--- config.mk ---
export PLATFORM = asap7
export DESIGN_NAME = obi_sram_arbiter
export DESIGN_NICKNAME = d
export VERILOG_FILES = /design/src/rtl/sram_arb_pkg.sv /design/src/rtl/rr_arbiter.sv /design/src/rtl/obi_sram_arbiter.sv
export SDC_FILE = /design/constraint.sdc
export NUM_CORES = 1
export LEC_CHECK = 0
export ABC_CLOCK_PERIOD_IN_PS = 695
export BUFFER_PORTS_ARGS = -buffer_cell BUFx2_ASAP7_75t_R
export CAP_MARGIN = 20
export CORE_MARGIN = 1
export CORE_UTILIZATION = 30
export CORNER = TC
export CTS_CLUSTER_DIAMETER = 10
export DETAILED_ROUTE_END_ITERATION = 7
export GPL_TIMING_DRIVEN = 0
export PLACE_DENSITY = 0.68
export SYNTH_ARGS = -nofsm -noshare
export SYNTH_HDL_FRONTEND = slang
export SYNTH_HIERARCHICAL = 1
export SYNTH_MINIMUM_KEEP_SIZE = 0
export SYNTH_SLANG_ARGS = --single-unit
--- constraint.sdc ---
# times in ps, capacitances in fF
create_clock -name clk_i -period 695 [get_ports clk_i]
set_input_delay 34.75 -clock clk_i [delete_from_list [all_inputs] [get_ports clk_i]]
set_output_delay 34.75 -clock clk_i [all_outputs]
set_load 5 [all_outputs]
--- src/rtl/sram_arb_pkg.sv ---
// Shared types and constants for the OBI SRAM data-port arbiter.
package sram_arb_pkg;

  localparam int          NUM_REQ_MAX = 4;
  localparam logic [31:0] ERR_RDATA   = 32'hDEADBEEF;

  typedef struct packed {
    logic [31:0] addr;
    logic        we;
    logic [3:0]  be;
    logic [31:0] wdata;
  } obi_req_t;

  typedef struct packed {
    logic [1:0] own;
    logic       we;
  } resp_tag_t;

endpackage

--- src/rtl/rr_arbiter.sv ---
// Round-robin pick: the first requester at or after ptr_i, searching modulo N.
// Purely combinational; returns one-hot grant, winner index and a valid flag.
module rr_arbiter import sram_arb_pkg::*; #(
  parameter int N = 2
) (
  input  logic [N-1:0] req_i,
  input  logic [1:0]   ptr_i,
  output logic [N-1:0] gnt_o,
  output logic [1:0]   idx_o,
  output logic         valid_o
);

  logic [NUM_REQ_MAX-1:0] req_ext;
  logic [1:0]             cand;
  logic                   hit;

  // Scan candidates in priority order starting from the pointer.
  always_comb begin
    req_ext        = '0;
    req_ext[N-1:0] = req_i;
    idx_o          = 2'd0;
    valid_o        = 1'b0;
    cand           = 2'd0;
    hit            = 1'b0;
    gnt_o          = '0;
    for (int k = 0; k < N; k++) begin
      cand    = 2'((int'(ptr_i) + k) % N);
      hit     = ~valid_o & req_ext[cand];
      idx_o   = hit ? cand : idx_o;
      valid_o = valid_o | hit;
    end
    for (int i = 0; i < N; i++) begin
      gnt_o[i] = valid_o & (idx_o == 2'(i));
    end
  end

endmodule

--- src/rtl/obi_sram_arbiter.sv ---
// Shares one read-only-responding OBI SRAM port among NUM_REQ requesters with
// round-robin arbitration, stall locking and a one-deep response tag.
module obi_sram_arbiter #(
  parameter int          NUM_REQ   = 2,
  parameter int          RESP_LAT  = 1,
  parameter logic [31:0] ERR_RDATA = sram_arb_pkg::ERR_RDATA
) (
  input  logic                    clk_i,
  input  logic                    rst_i,
  input  logic [NUM_REQ-1:0]      s_req_i,
  output logic [NUM_REQ-1:0]      s_gnt_o,
  input  logic [NUM_REQ-1:0][31:0] s_addr_i,
  input  logic [NUM_REQ-1:0]      s_we_i,
  input  logic [NUM_REQ-1:0][3:0] s_be_i,
  input  logic [NUM_REQ-1:0][31:0] s_wdata_i,
  output logic [NUM_REQ-1:0]      s_rvalid_o,
  output logic [31:0]             s_rdata_o,
  output logic                    m_req_o,
  input  logic                    m_gnt_i,
  output logic [31:0]             m_addr_o,
  output logic                    m_we_o,
  output logic [3:0]              m_be_o,
  output logic [31:0]             m_wdata_o,
  input  logic                    m_rvalid_i,
  input  logic [31:0]             m_rdata_i,
  output logic                    protocol_err_o
);

  import sram_arb_pkg::*;

  if (RESP_LAT != 1 || NUM_REQ < 2 || NUM_REQ > NUM_REQ_MAX) begin : g_bad_cfg
    $error("obi_sram_arbiter: unsupported NUM_REQ/RESP_LAT");
  end

  obi_req_t               req_ext [NUM_REQ_MAX];
  logic [NUM_REQ_MAX-1:0] req_vec_ext;

  // Widen requester ports to the maximum so a 2-bit index selects cleanly.
  for (genvar i = 0; i < NUM_REQ_MAX; i++) begin : g_ext
    if (i < NUM_REQ) begin : g_real
      assign req_ext[i]     = '{addr: s_addr_i[i], we: s_we_i[i], be: s_be_i[i], wdata: s_wdata_i[i]};
      assign req_vec_ext[i] = s_req_i[i];
    end else begin : g_tie
      assign req_ext[i]     = '0;
      assign req_vec_ext[i] = 1'b0;
    end
  end

  logic [1:0]         rr_ptr_q, rr_ptr_d;
  logic               lock_q, lock_d;
  logic [1:0]         lock_idx_q, lock_idx_d;
  logic               pend_q, pend_d;
  resp_tag_t          tag_q, tag_d;

  logic [NUM_REQ-1:0] arb_gnt;
  logic [1:0]         arb_idx;
  logic               arb_valid;
  logic [1:0]         win_idx;
  logic               hs;
  obi_req_t           sel;

  rr_arbiter #(.N(NUM_REQ)) u_rr_arbiter (
    .req_i   (s_req_i),
    .ptr_i   (rr_ptr_q),
    .gnt_o   (arb_gnt),
    .idx_o   (arb_idx),
    .valid_o (arb_valid)
  );

  // Winner selection, address-phase mux and upstream grant.
  always_comb begin
    win_idx = lock_q ? lock_idx_q : arb_idx;
    m_req_o = ~rst_i & (lock_q ? req_vec_ext[lock_idx_q] : arb_valid);
    hs      = m_req_o & m_gnt_i;
    sel       = req_ext[win_idx];
    m_addr_o  = sel.addr;
    m_we_o    = sel.we;
    m_be_o    = sel.be;
    m_wdata_o = sel.wdata;
    s_gnt_o   = '0;
    for (int i = 0; i < NUM_REQ; i++) begin
      s_gnt_o[i] = hs & (lock_q ? (lock_idx_q == 2'(i)) : arb_gnt[i]);
    end
  end

  // Next-state: pointer advance, stall lock and response tag.
  always_comb begin
    rr_ptr_d   = rr_ptr_q;
    lock_d     = lock_q;
    lock_idx_d = lock_idx_q;
    pend_d     = hs;
    tag_d      = tag_q;
    if (hs) begin
      rr_ptr_d = (win_idx == 2'(NUM_REQ - 1)) ? 2'd0 : win_idx + 2'd1;
      lock_d   = 1'b0;
      tag_d    = '{own: win_idx, we: m_we_o};
    end else if (m_req_o) begin
      lock_d     = 1'b1;
      lock_idx_d = win_idx;
    end else begin
      lock_d = lock_q;
    end
  end

  // Response routing; writes are answered locally, missing reads get ERR_RDATA.
  always_comb begin
    s_rvalid_o     = '0;
    s_rdata_o      = 32'h0000_0000;
    protocol_err_o = 1'b0;
    if (pend_q && !rst_i) begin
      for (int i = 0; i < NUM_REQ; i++) begin
        s_rvalid_o[i] = (tag_q.own == 2'(i));
      end
      if (tag_q.we) begin
        s_rdata_o = 32'h0000_0000;
      end else if (m_rvalid_i) begin
        s_rdata_o = m_rdata_i;
      end else begin
        s_rdata_o      = ERR_RDATA;
        protocol_err_o = 1'b1;
      end
    end else begin
      s_rdata_o = 32'h0000_0000;
    end
    if (!rst_i && m_rvalid_i && (!pend_q || tag_q.we)) begin
      protocol_err_o = 1'b1;
    end else begin
      protocol_err_o = protocol_err_o;
    end
  end

  // State registers with synchronous reset; a pending response is discarded.
  always_ff @(posedge clk_i) begin
    if (rst_i) begin
      rr_ptr_q   <= 2'd0;
      lock_q     <= 1'b0;
      lock_idx_q <= 2'd0;
      pend_q     <= 1'b0;
      tag_q      <= '0;
    end else begin
      rr_ptr_q   <= rr_ptr_d;
      lock_q     <= lock_d;
      lock_idx_q <= lock_idx_d;
      pend_q     <= pend_d;
      tag_q      <= tag_d;
    end
  end

endmodule

[Word-level counts from Yosys, hierarchy flattened]
Index checks and enable logic that the tools add are counted.
Storage, ports and cells
  output and inout bits: 107
  register bits after elaboration: 8
  logic and storage cells: 64
  input port bits: 176
Cells by class
  magnitude comparators: 4
  $add $sub $neg: 2
  equal/unequal tests: 4
  bitwise gates (word level): 13
  reductions and logical operators: 11
  mux-type cells: 24
Operators by type and width (count)
  69-bit binary-select mux with 2-bit select: 1
  69-bit two-way mux: 2
  32-bit two-way mux: 3
  1-bit two-way mux: 13
  2-bit by 1-bit equality test with 1-bit output, second input constant: 4
  1-bit bitwise AND: 7
  2-bit zero test: 3
  2-bit by 3-bit < comparator with 1-bit output, second input constant: 2
  2-bit two-way mux: 3
  1-bit binary-select mux with 2-bit select: 2
  3-bit >= comparator, second input constant: 1
  1-bit logical AND: 3
  1-bit by 3-bit < comparator with 1-bit output, second input constant: 1
  1-bit NOT: 3
  2-bit NOT with 3-bit output: 1
  1-bit adder, second input constant: 2
  1-bit zero test: 2
  2-bit AND reduction: 1
  2-bit OR reduction: 1
  1-bit bitwise AND, first input constant: 1
  1-bit logical OR: 1
  1-bit bitwise OR: 1

[Depth between registers and ports, before layout]
Gate-level depths: netlist of the first run.
  depth after elaboration: 11
  gate-level depth with buffers: 10
  mapped depth without buffers: 7

[Cells and area by module]
The synthesis of the first run kept the hierarchy.
Modules (own cells, without submodules)
  obi_sram_arbiter: seq. area each 2.624 um2, area an instance 32.076 um2, cells each 332, times used 1
  rr_arbiter: seq. area each 0.000 um2, area an instance 0.583 um2, cells each 7, times used 1

[Worst setup path after synthesis of the first run]
OpenSTA, ideal clock, no wires.
  path type: register -> output
  start point: register rr_ptr_q[0]
  end point: output m_addr_o[24]
  stages on the path, launching flop included: 11
  slack: 411.7 ps
  data required time: 660.2 ps
  buffers on the path: 3
  data arrival time: 248.5 ps
  cells stage by stage: DFFHQNx1 > INVx1 > OA21x2 > BUFx2 > NAND2x2 > OA21x2 > BUFx6f > BUFx6f > AND2x2 > AO21x1 > AND2x2
On the way
  cells in the longest elaborated chain, start to end: 11
  elaborated cells between the ends (all ways): 15
  classes of those cells: 1 x add/sub; 10 x mux; 4 x bitwise
Ends and longest elaborated chain
  start: declaration: RTL line obi_sram_arbiter.sv:49  | logic [1:0] rr_ptr_q, rr_ptr_d;
  start signal: assignment: RTL line obi_sram_arbiter.sv:141  | rr_ptr_q <= rr_ptr_d;
  1-bit adder: RTL line rr_arbiter.sv:27  | cand = 2'((int'(ptr_i) + k) % N);
  1-bit bitwise AND (no source line)
  1-bit binary-select mux with 2-bit select: RTL line rr_arbiter.sv:28  | hit = ~valid_o & req_ext[cand];
  1-bit two-way mux (implied by the code): RTL line rr_arbiter.sv:28
  1-bit bitwise AND: RTL line rr_arbiter.sv:28
  2-bit two-way mux (*): RTL line rr_arbiter.sv:29  | idx_o = hit ? cand : idx_o;
  named net arb_idx[0]: RTL line obi_sram_arbiter.sv:56  | logic [1:0] arb_idx;
  2-bit two-way mux (*): RTL line obi_sram_arbiter.sv:72  | win_idx = lock_q ? lock_idx_q : arb_idx;
  2-bit NOT with 3-bit output (implied by the code) (*): RTL line obi_sram_arbiter.sv:75  | sel = req_ext[win_idx];
  69-bit binary-select mux with 2-bit select (*): RTL line obi_sram_arbiter.sv:75
  69-bit two-way mux (implied by the code) (*) (2 in a row): RTL line obi_sram_arbiter.sv:75
  end: declaration: RTL line obi_sram_arbiter.sv:20  | output logic [31:0] m_addr_o,
Mark *: on every way through the listed nets, which the timed path passes. The rest lies on a longest branch. The select of a mux whose other input is x is not followed.

[Final worst setup path of the first run]
  start point: register rr_ptr_q[0]
  end point: output m_addr_o[20]
The elaborated chain is that of the path after synthesis.

==> results.md, run 1 <==
Placed design:
- The wire-length estimate of the detail-placed layout is ~1200 µm.
- The count of port buffers added during placement is 281.
- The worst setup slack after placement is ~370 ps.
- The routability congestion estimate from global placement is 0.589.

Global routing:
- The number of global-route vias before repair is about 4000.
- For this run, the total global-route usage over all layers was measured as 0.0968.
- The pin count of the biggest net entering global routing is 11.
- The first global-routing pass estimated 1910 µm of wire.
- The leftover overflow at the end of global routing is 0.

CTS:
- The tree built by TritonCTS fans out to 8 sinks.
- In this run, post-CTS hold repair placed 0 buffers.
- The later-pin clock latency in the skew report is ~37 ps.
- The clock passes through at most 2 buffers.
- TritonCTS built the clock tree.
- In this run the number of H-tree levels came out at 1.
- Post-CTS repair changed the size of 0 cells.
- The clock edge transition at the registers on the reported setup and hold paths is approximately 15 ps.
- The number of post-CTS setup repair buffers is 0.
- The cell chosen for the clock root is BUFx2.
- The number of buffers added by the clock tree synthesis step is 3.

Routing:
- The detailed router finished its first iteration with between 40 and 50 violations.
- In the routed design, unresolved DRC markers number 0.
- Once detail routing completed, the nets flagged for antenna violations numbered 0.
- The iteration count of the initial detailed-routing pass is 3.
- The final routed wirelength across all metal layers is between 1000 and 1500 µm.
- Summing over every cut layer, the via total after detailed routing is around 3900.
- The via density per instance is ~5.6.
- After detailed routing, the average wire length per cell comes to 1.85 µm.

Pwr:
- The cell leakage power is between 50 and 60 nW.
- Of the total power, combinational logic draws 0.843.
- The fraction of power consumed by the clock network is 0.055.
- The maximum vdd drop is 831 µV.
- The fraction of power consumed by sequential logic is 0.102.
- The cell-internal power is 87.8 µW.
- The switching component of the power is 71.4 µW.
- In this run the power density over the cells is between 2000 and 3000 nW/µm².
- The switching share of power is 0.448.

Final layout:
- The multi-input gate area in the final layout is between 20 and 30 µm².
- The antenna diode count is 0.
- Of the cells placed in the final design, the portion with a size suffix greater than 1 is 0.811.
- The final net count is between 700 and 800.
- The register area is about 2.3 µm².
- The area growth from synthesis to layout is 71.3%.
- The number of filler instances in the final layout is 630.

Setup path:
- The critical path capture point type is an output port.
- In this run the worst path has a maximum fanout of 10.
- STA puts the critical path data required time at roughly 660 ps.
- The path depth of the worst reg2reg path is 9.
- The startpoint-to-endpoint class of the critical path is reg2out.
- The arrival time of data at the critical path endpoint is 328 ps.
- The kind of start point of the critical path is a flip-flop.

Floorplanning:
- The die covers 152 µm².
- The initial core utilization is 0.313.
- The number of rows created at floorplan is 37.
- In this run the horizontal extent of the chip is about 12 µm.
- The standard cell core area is ~100 µm².
- From bottom edge to top edge, the die measures between 10 and 15 µm.
- The number of ports placed on the die boundary is approximately 280.

STA:
- The time the final worst path needs with I/O delays and setup is around 360 ps.
- Setup violations remaining at the end of the flow were counted as 0.
- The clock arrives with 1.89 ps of skew.
- Headroom to the max-slew limit came out at 0.785.
- The hold violation count in the final report came to 0.
- At the pin with the least slew margin, the transition time is 68.8 ps.
- Derived from the worst setup path, the maximum achievable clock frequency is between 2000 and 3000 MHz.
- Setup repair after global routing left no endpoint under its margin.
- Setup slack on the critical path of the routed design comes to 332 ps.
- The post-route fraction of the period consumed by the critical path is 0.522.
- The max-slew violation total from the final report is 0.
- For the final routed database, the setup TNS stands at 0 ps.

Yosys:
- During synthesis, Yosys emitted a total of 33 warnings.
- Each instance of the synthesized netlist takes up on average about 0.096 µm².
- After synthesis the cells add up to approximately 32 µm².
- The number of nets in the synthesized netlist is 510.
- The number of standard cells after synthesis is 334.

Job:
- Across the run, the number of max-cap violations was 0.

Outcome:
- The run finished with clean final reports.

Worst hold path:
- The path class of the tightest hold or removal check is in2reg.
- Counting instances, the worst hold path has a depth of 2.
==> metal layers <==
metal  up-vias  wire length, µm  global-route usage
M6           0                0                   0
M4         120              280              0.0918
M3         366              506               0.174
M1        1664                -                   -
M5           0              113              0.0498
M2        1717              382               0.167
M7           -                0                   0
==> final timing paths <==
kind	from	to	slack (ps)
worst max register to register	rr_ptr_q[0]	tag_q[0]	442
worst min-delay path	rst_i	tag_q[1]	8
worst min register to register	tag_q[1]	tag_q[1]	62
worst max-delay path	rr_ptr_q[0]	m_addr_o[20]	332
==> state kept, by name, indices dropped and copies added (netlist names) <==
signal,flops
tag_q,3
pend_q,1
lock_idx_q,2
rr_ptr_q,1
lock_q,1
==> layout make-up <==
class,count,share of cell area
Buffer,32,0.0587
Clock buffer,3,0.00398
Inverter,10,0.0101
Multi-Input combinational cell,283,0.472
Sequential cell,8,0.0425
Tap cell,74,0.0393
Tie cell,1,0.000797
Timing Repair Buffer,281,0.373
==> power by group through the flow <==
stage	Combinational (mW)	Sequential, mW	Clock, mW
floorplan	0.0938	0.0165	0
global placement	0.134	0.0166	0
detailed placement	0.135	0.0166	0
CTS	0.135	0.0162	0.00897
global route	0.140	0.0163	0.00952
finish	0.134	0.0162	0.00882
==> placed cells by master, fill, tap and decap left out, drive strengths merged <==
cell	instances
OA211	2
OR3	1
OR2	1
OA21	29
AOI21	3
AO22	1
BUF	316
TIELO	1
AND4	2
NAND2	4
INV	10
AND3	15
AO21	72
AND2	146
OAI21	2
NOR2	2
AOI211	3
DFFHQN	8
==> metrics by stage <==
step                cell area [µm²]  hold WS [ps]  utilization  std cells  total power, mW
floorplan                      32.0          47.0            -        334            0.110
CTS                            54.9          7.04        0.536        692            0.160
global route                   54.9          6.48        0.536        692            0.165
finish                         54.9          8.08        0.536        692            0.159
global placement               54.7          48.7        0.534        689            0.151
detailed placement             54.7          48.8        0.534        689            0.152
==> worst max-delay path, cell delays in order, from the launching register on <==
cell,delay (ps)
DFFHQNx1,50
INVx1,16
OA21x2,28
BUFx2,22
NAND2x2,12
OAI21x1,23
BUFx3,35
BUFx3,30
AO21x1,24
AND2x2,19
BUFx2,28
(Power assumes the default switching activity.)
==> inputs of run 2 (changes only) <==
--- a/config.mk
+++ b/config.mk
@@ -5,7 +5,8 @@
 export SDC_FILE = /design/constraint.sdc
 export NUM_CORES = 1
 export LEC_CHECK = 0
-export ABC_CLOCK_PERIOD_IN_PS = 695
+export ABC_AREA = 1
+export ABC_CLOCK_PERIOD_IN_PS = 290
 export BUFFER_PORTS_ARGS = -buffer_cell BUFx2_ASAP7_75t_R
 export CAP_MARGIN = 20
 export CORE_MARGIN = 1
@@ -14,7 +15,7 @@
 export CTS_CLUSTER_DIAMETER = 10
 export DETAILED_ROUTE_END_ITERATION = 7
 export GPL_TIMING_DRIVEN = 0
-export PLACE_DENSITY = 0.68
+export PLACE_DENSITY = 0.72
 export SYNTH_ARGS = -nofsm -noshare
 export SYNTH_HDL_FRONTEND = slang
 export SYNTH_HIERARCHICAL = 1
==> constraint.sdc (replaced) <==
# times in ps, capacitances in fF
create_clock -name clk_i -period 290 [get_ports clk_i]
set_input_delay 14.5 -clock clk_i [delete_from_list [all_inputs] [get_ports clk_i]]
set_output_delay 14.5 -clock clk_i [all_outputs]
set_load 5 [all_outputs]
==> results.md, run 2 <==
Outcome:
- The flow ran to the end, but the final reports show violations.
- The final reports fail on negative setup slack.

Routing:
- The length of routed wiring on M2 is around 440 µm.
- The iteration count of the initial detailed-routing pass is 2.
- In the detailed route, the total length drawn on M3 is around 600 µm.
- After detailed routing, the number of remaining DRC violations is 0.
- Summed over all layers, the routed wires come to around 1400 µm.
- The number of nets with antenna violations after routing is 0.
- The via density per instance is roughly 6.3.
- The DRC violation total after the first TritonRoute iteration is 41.
- The sum of M4 wire segment lengths after detailed routing is between 200 and 300 µm.
- The overall via count from detail_route is about 4200.
- The average detailed-routed wire length per instance is between 2 and 2.5 µm.

STA:
- The slack of the critical path is -19.6 ps.
- The number of setup violations in the final report is 68.
- The hold violation count in the final report is 0.
- The maximum clock rate is around 3200 MHz.
- Clock skew on the completed layout was measured at between 1.5 and 2 ps.
- The post-route fraction of the period consumed by the critical path is 1.07.
- The headroom to the max-slew limit is 0.708.
- The max-slew violation total from the final report is 0.
- The transition time at the pin with the least slew margin is just over 90 ps.
- Setup repair after global routing could not meet its margin everywhere.
- The time the final worst path needs with I/O delays and setup is between 300 and 400 ps.

Final layout:
- Leaving out fill and tap cells, the most frequent cells in the layout are BUFx2, OA21x2, BUFx6f, BUFx3, AND3x1.
- The library cell used most frequently in the layout, excluding fill and tap cells, is BUFx2.
- The utilization after layout is 0.652.
- From synthesis to final layout, the design area changed by 110%.
- The largest registers in the layout are tag_q x3, lock_idx_q x2.
- The final cell count without fillers is roughly 670.
- The layout cell share with drive strength beyond 1 is 0.876.
- 0 antenna diodes ended up in the layout.
- The number of flip-flops under the largest register name is 3.
- Ranked by flip-flop count, first place goes to tag_q.
- The final net count is slightly below 800.

CTS:
- Counting along the longest clock path gives a buffer depth of 2.
- The later-pin clock latency in the skew report is around 37 ps.
- Clock-pin slew was measured on the worst setup and hold paths at roughly 15 ps.
- The root buffer cell chosen for the clock tree is BUFx2.
- The CTS sink count is 8.
- The CTS tree is built.
- CTS built an H-tree with a depth of 1.
- Counting the buffers created by CTS gives 3.

Setup path:
- At the worst endpoint, the required time is 276 ps.
- The worst setup path is captured at an output port.
- The critical path starts at rr_ptr_q[0].
- The last element of the critical path is m_wdata_o[6].
- STA classifies the critical path startpoint as a flip-flop.
- The path depth of the worst reg2reg path is 10.
- The maximum fanout count along the critical path is 5.
- The endpoint of the lowest-slack register-to-register path is tag_q[1].
- In this run the critical register-to-register path is launched from rr_ptr_q[0].
- The arrival time of data at the critical path endpoint is a little under 300 ps.
- By startpoint and endpoint, the worst setup path is classified as reg2out.
- For flop-to-flop paths, the worst setup slack is between 40 and 50 ps.

Placed design:
- The count of port buffers added during placement is between 200 and 300.
- The number of placed instances, taps included, is 635.
- The congestion estimate from routability-driven global placement came to just over 0.6.
- The total half-perimeter wirelength after legalization and detailed placement is 1150 µm.

Yosys:
- The cell area after synthesis is ~30 µm².
- The number of standard cells after synthesis is around 280.
- When the netlist entered floorplanning its net count stood at between 400 and 500.
- During synthesis, Yosys emitted a total of 33 warnings.
- The mean area per synthesized cell is between 0.1 and 0.15 µm².

Global routing:
- Entering global routing, the biggest net connects 11 pins.
- The wire length of the first global-routing pass is about 2100 µm.
- The number of global-route vias before repair was 4230.
- Across every metal layer, demand over resource in global routing totals 0.110.
- The leftover overflow at the end of global routing is 0.

Pwr:
- The maximum vdd drop is 2670 µV.
- Dividing total power by cell area gives a power density of between 7000 and 8000 nW/µm².
- The cell leakage power is just over 70 nW.
- The total power draw is approximately 450 µW.

Floorplanning:
- The die covers approximately 140 µm².
- The standard cell core area is a little under 100 µm².
- From left edge to right edge, the die measures 12.0 µm.
- For this configuration, the core starts out at a cell density of 0.310.
- Pin placement for this block handled between 200 and 300 I/O pins.
- The number of rows created at floorplan is 36.
- The height of the die is 12.0 µm.

Job:
- The number of maximum-capacitance constraint violations is 0.

Worst hold path:
- The path class of the lowest-slack min-delay path is in2reg.
run 2: routing by layer:
metal | global-route usage | vias to the layer above | part of all wire
M1 | - | 1631 | -
M2 | 0.194 | 2019 | 0.31
M3 | 0.200 | 412 | 0.42
M4 | 0.0926 | 125 | 0.19
M5 | 0.0572 | 0 | 0.083
M6 | 0 | 0 | 0
M7 | 0 | - | 0
run 2: how the worst min path moves through the flow:
stage                     cells after the start   from       end
after floorplan                               2  rst_i  tag_q[2]
after detailed placement                      2  rst_i  tag_q[2]
after global routing                          2  rst_i  tag_q[0]
after CTS                                     2  rst_i  tag_q[2]
final                                         2  rst_i  tag_q[2]
after global placement                        2  rst_i  tag_q[1]
run 2: per-stage QoR:
stage	area, µm²	hold WS, ps	TNS [ps]	worst slack, ps
after global routing	62.9	0.911	-1870	-30.4
final	62.9	1.70	-1137	-19.6
after detailed placement	52.5	43.4	-1045	-22.7
after CTS	59.6	1.65	-903	-17.6
after floorplan	30.0	38.9	0	26.8
after global placement	52.5	42.7	-932	-21.7
run 2: critical path, cell delays in order (launching register included):
cell,delay (ps)
DFFHQNx1,54
INVx1,17
INVx1,12
AOI21x1,18
AND2x4,23
NOR2x2,19
BUFx6f,29
BUFx6f,20
OA21x2,24
OA21x2,18
BUFx4f,22
run 2: repair_timing:
action / in CTS / in global routing
gates resized for setup: 191 / 85
setup buffers: 17 / 3
setup endpoints to repair: 68 / 70
pin swaps: 6 / 12
hold buffers: 0 / 0
gates cloned: 8 / 4
run 2: layout make-up:
type	instances	area (µm²)
inverter	17	1.05
sequential	8	2.33
fill	491	33.6
buffer	31	4.91
clock buffer	3	0.219
timing repair inverter	1	0.0875
multi-input combinational	224	23.4
timing repair buffer	311	28.8
tie	1	0.0437
tap	72	2.10
run 2: power by group:
| part | internal [mW] | switching [mW] |
|---|---|---|
| logic | 0.220 | 0.175 |
| registers | 0.0352 | 0.00122 |
| clock network | 0.0106 | 0.0106 |
==> inputs of run 3 (changes only) <==
--- a/config.mk
+++ b/config.mk
@@ -10,12 +10,12 @@
 export BUFFER_PORTS_ARGS = -buffer_cell BUFx2_ASAP7_75t_R
 export CAP_MARGIN = 20
 export CORE_MARGIN = 1
-export CORE_UTILIZATION = 30
+export CORE_UTILIZATION = 33
 export CORNER = TC
 export CTS_CLUSTER_DIAMETER = 10
 export DETAILED_ROUTE_END_ITERATION = 7
 export GPL_TIMING_DRIVEN = 0
-export PLACE_DENSITY = 0.72
+export PLACE_DENSITY = 0.78
 export SYNTH_ARGS = -nofsm -noshare
 export SYNTH_HDL_FRONTEND = slang
 export SYNTH_HIERARCHICAL = 1
==> results.md, run 3 (synthesized netlist as in run 2, its figures left out) <==
STA:
- Setup repair after global routing could not meet its margin everywhere.
- The hold violation count in the final report is 0.
- The number of setup violations in the final report is 68.
- The maximum clock rate is ~3300 MHz.
- Final hold analysis gives a worst-case slack of approximately 0.76 ps.
- The max-slew violation total from the final report is 0.
- In the finished design, the share of the clock period the worst path needs comes to 1.05.
- On the final layout, the worst clock skew is 1.79 ps.
- The time the final worst path needs with I/O delays and setup is 306 ps.
- The headroom to the max-slew limit is 0.710.
- The slack of the critical path is -15.7 ps.
- The transition time at the pin with the least slew margin is 92.9 ps.

Outcome:
- The checks that failed: negative setup slack.
- The flow ran to the end, but the final reports show violations.

Final layout:
- The top cell types in the final layout, fill and taps aside, are BUFx2, OA21x2, BUFx6f, BUFx3, AND3x1.
- Compared with the post-synthesis result, the final layout area differs by 108%.
- The register name with the most flops is tag_q.
- The layout cell share with drive strength beyond 1 is 0.879.
- In the final layout, the registers with the most flip-flops are tag_q x3, lock_idx_q x2.
- The utilization after layout is 0.694.
- The number of flip-flops under the largest register name is 3.
- The library cell used most frequently in the layout, excluding fill and tap cells, is BUFx2.
- The antenna diode count is 0.
- The final net count is 773.
- Counting the fill cells in the layout gives between 400 and 500.
- Once layout is done, the placed cells without fillers occupy between 60 and 70 µm².

Setup path:
- The worst setup path is of the reg2out kind.
- The last element of the critical path is m_wdata_o[10].
- The maximum fanout count along the critical path is 7.
- The endpoint of the lowest-slack register-to-register path is lock_idx_q[0].
- The path depth of the worst reg2reg path is 11.
- The launch point of the worst path is rr_ptr_q[0].
- The kind of start point of the critical path is a flip-flop.
- Setup slack on the worst reg-to-reg path comes out at ~15 ps.
- The arrival time of data at the critical path endpoint is 291 ps.
- The data required time of the worst path is ~280 ps.
- The startpoint of the most critical register-to-register path is rr_ptr_q[0].
- The worst setup path is captured at an output port.

CTS:
- Clock-pin slew was measured on the worst setup and hold paths at 15 ps.
- Counting every sink on the clock net gives 8.
- The CTS tree is built.
- The number of buffers inserted by hold repair at cts is 0.
- The later-pin clock latency in the skew report is between 30 and 40 ps.
- CTS built an H-tree with a depth of 1.
- The tree is rooted in a BUFx2.
- The number of buffers added by the clock tree synthesis step is 3.
- The buffer depth of the longest clock path is 2.

Placed design:
- The routability congestion estimate from global placement is around 0.59.
- The cell area after placement is between 50 and 60 µm².
- During placement, the flow inserted port buffers numbering 280.
- Summed over all nets, the half-perimeter wirelength after detailed placement is between 1000 and 1500 µm.

Pwr:
- Across the VDD grid, the largest voltage drop is just under 2000 µV.
- The cell leakage power is 69.8 nW.
- The power density normalized to cell area is between 7000 and 8000 nW/µm².

Floorplanning:
- The floorplan die area is roughly 130 µm².
- The die is roughly 12 µm tall.
- During I/O placement, the number of pins put on the boundary was 283.
- The initial core utilization is 0.334.
- Row generation in the floorplan step produced 35 rows.
- The standard cell core area is about 90 µm².
- The horizontal extent of the die is about 12 µm.

Job:
- Max-cap violations in this run came to 0.

Global routing:
- The leftover overflow at the end of global routing is 0.
- The pin count of the biggest net entering global routing is 11.
- The first global-routing pass estimated approximately 2200 µm of wire.
- The number of global-route vias before repair is ~4200.
- The total global-route track usage is 0.126.

Routing:
- Dividing the detail-routed via count by the number of cells gives about 6.4.
- The number of nets with antenna violations after routing is 0.
- Wires add up to 1490 µm.
- After detailed routing, the number of remaining DRC violations is 0.
- The overall via count from detail_route is between 4000 and 5000.
- For this block, the initial DRC count from the detailed router was 62.
- The first detailed-routing pass took 4 iterations.
- The average detailed-routed wire length per instance is 2.24 µm.

Worst hold path:
- The tightest min-delay check is of the in2reg type.
- The worst hold path begins at rst_i.
## run 3: cell types whose count changed in the layout (fill, tap and decap cells not counted), sizes merged
| cell | previous run | this run |
|---|---|---|
| BUF | 345 | 342 |
| NOR2 | 8 | 10 |
## run 3: critical path, stage by stage (launching register included)
cell      delay [ps]
DFFHQNx1          57
INVx2             16
INVx2              9
AOI21x1           16
AND2x4            28
NOR2x2            29
INVx5             23
BUFx3             26
OA21x2            24
BUFx6f            19
## run 3: what timing repair did
item                                    4_1_cts  5_1_grt
endpoints found under the hold margin         0        0
pin swaps                                     1        0
gates cloned                                 10        5
gates resized for setup                     271       17
endpoints found under the setup margin       68       70
setup buffers                                13        2
## run 3: metrics by stage
stage	power (mW)	worst slack, ps	setup TNS, ps	instances
floorplan	0.245	26.8	0	283
global placement	0.340	-19.8	-840	633
detailed placement	0.342	-21.0	-910	633
CTS	0.441	-11.9	-510	658
global route	0.462	-22.3	-1315	665
finish	0.451	-15.7	-876	665
## run 3: routing by layer
layer,wire length (µm),global-route usage
M3,639,0.237
M6,0,0
M7,3,0
M4,295,0.108
M5,132,0.0703
M2,420,0.208
## run 3: where the power goes
group | switching [mW] | internal (mW) | total [mW]
Combinational | 0.176 | 0.217 | 0.393
Sequential | 0.00129 | 0.0352 | 0.0365
Clock | 0.0108 | 0.0106 | 0.0214
## run 3: area by class of cell
| cell class | count | area [µm²] | area share |
|---|---|---|---|
| repair inverters | 1 | 0.0875 | 0.00140 |
| flip-flops and latches | 8 | 2.33 | 0.0374 |
| repair buffers | 307 | 28.3 | 0.455 |
| multi-input cells | 226 | 23.7 | 0.380 |
| clock buffers | 3 | 0.219 | 0.00351 |
| tie cells | 1 | 0.0437 | 0.000701 |
| inverters | 17 | 1.08 | 0.0173 |
| plain buffers | 32 | 4.49 | 0.0720 |
| well taps | 70 | 2.04 | 0.0327 |
## run 3: worst min-delay path by stage
stage               cells past startpoint        to  slack, ps
floorplan                               2  tag_q[2]         39
global placement                        2  tag_q[2]         42
detailed placement                      2  tag_q[1]         43
CTS                                     2  tag_q[1]          2
global route                            2  tag_q[1]          2
finish                                  2  tag_q[1]        0.8
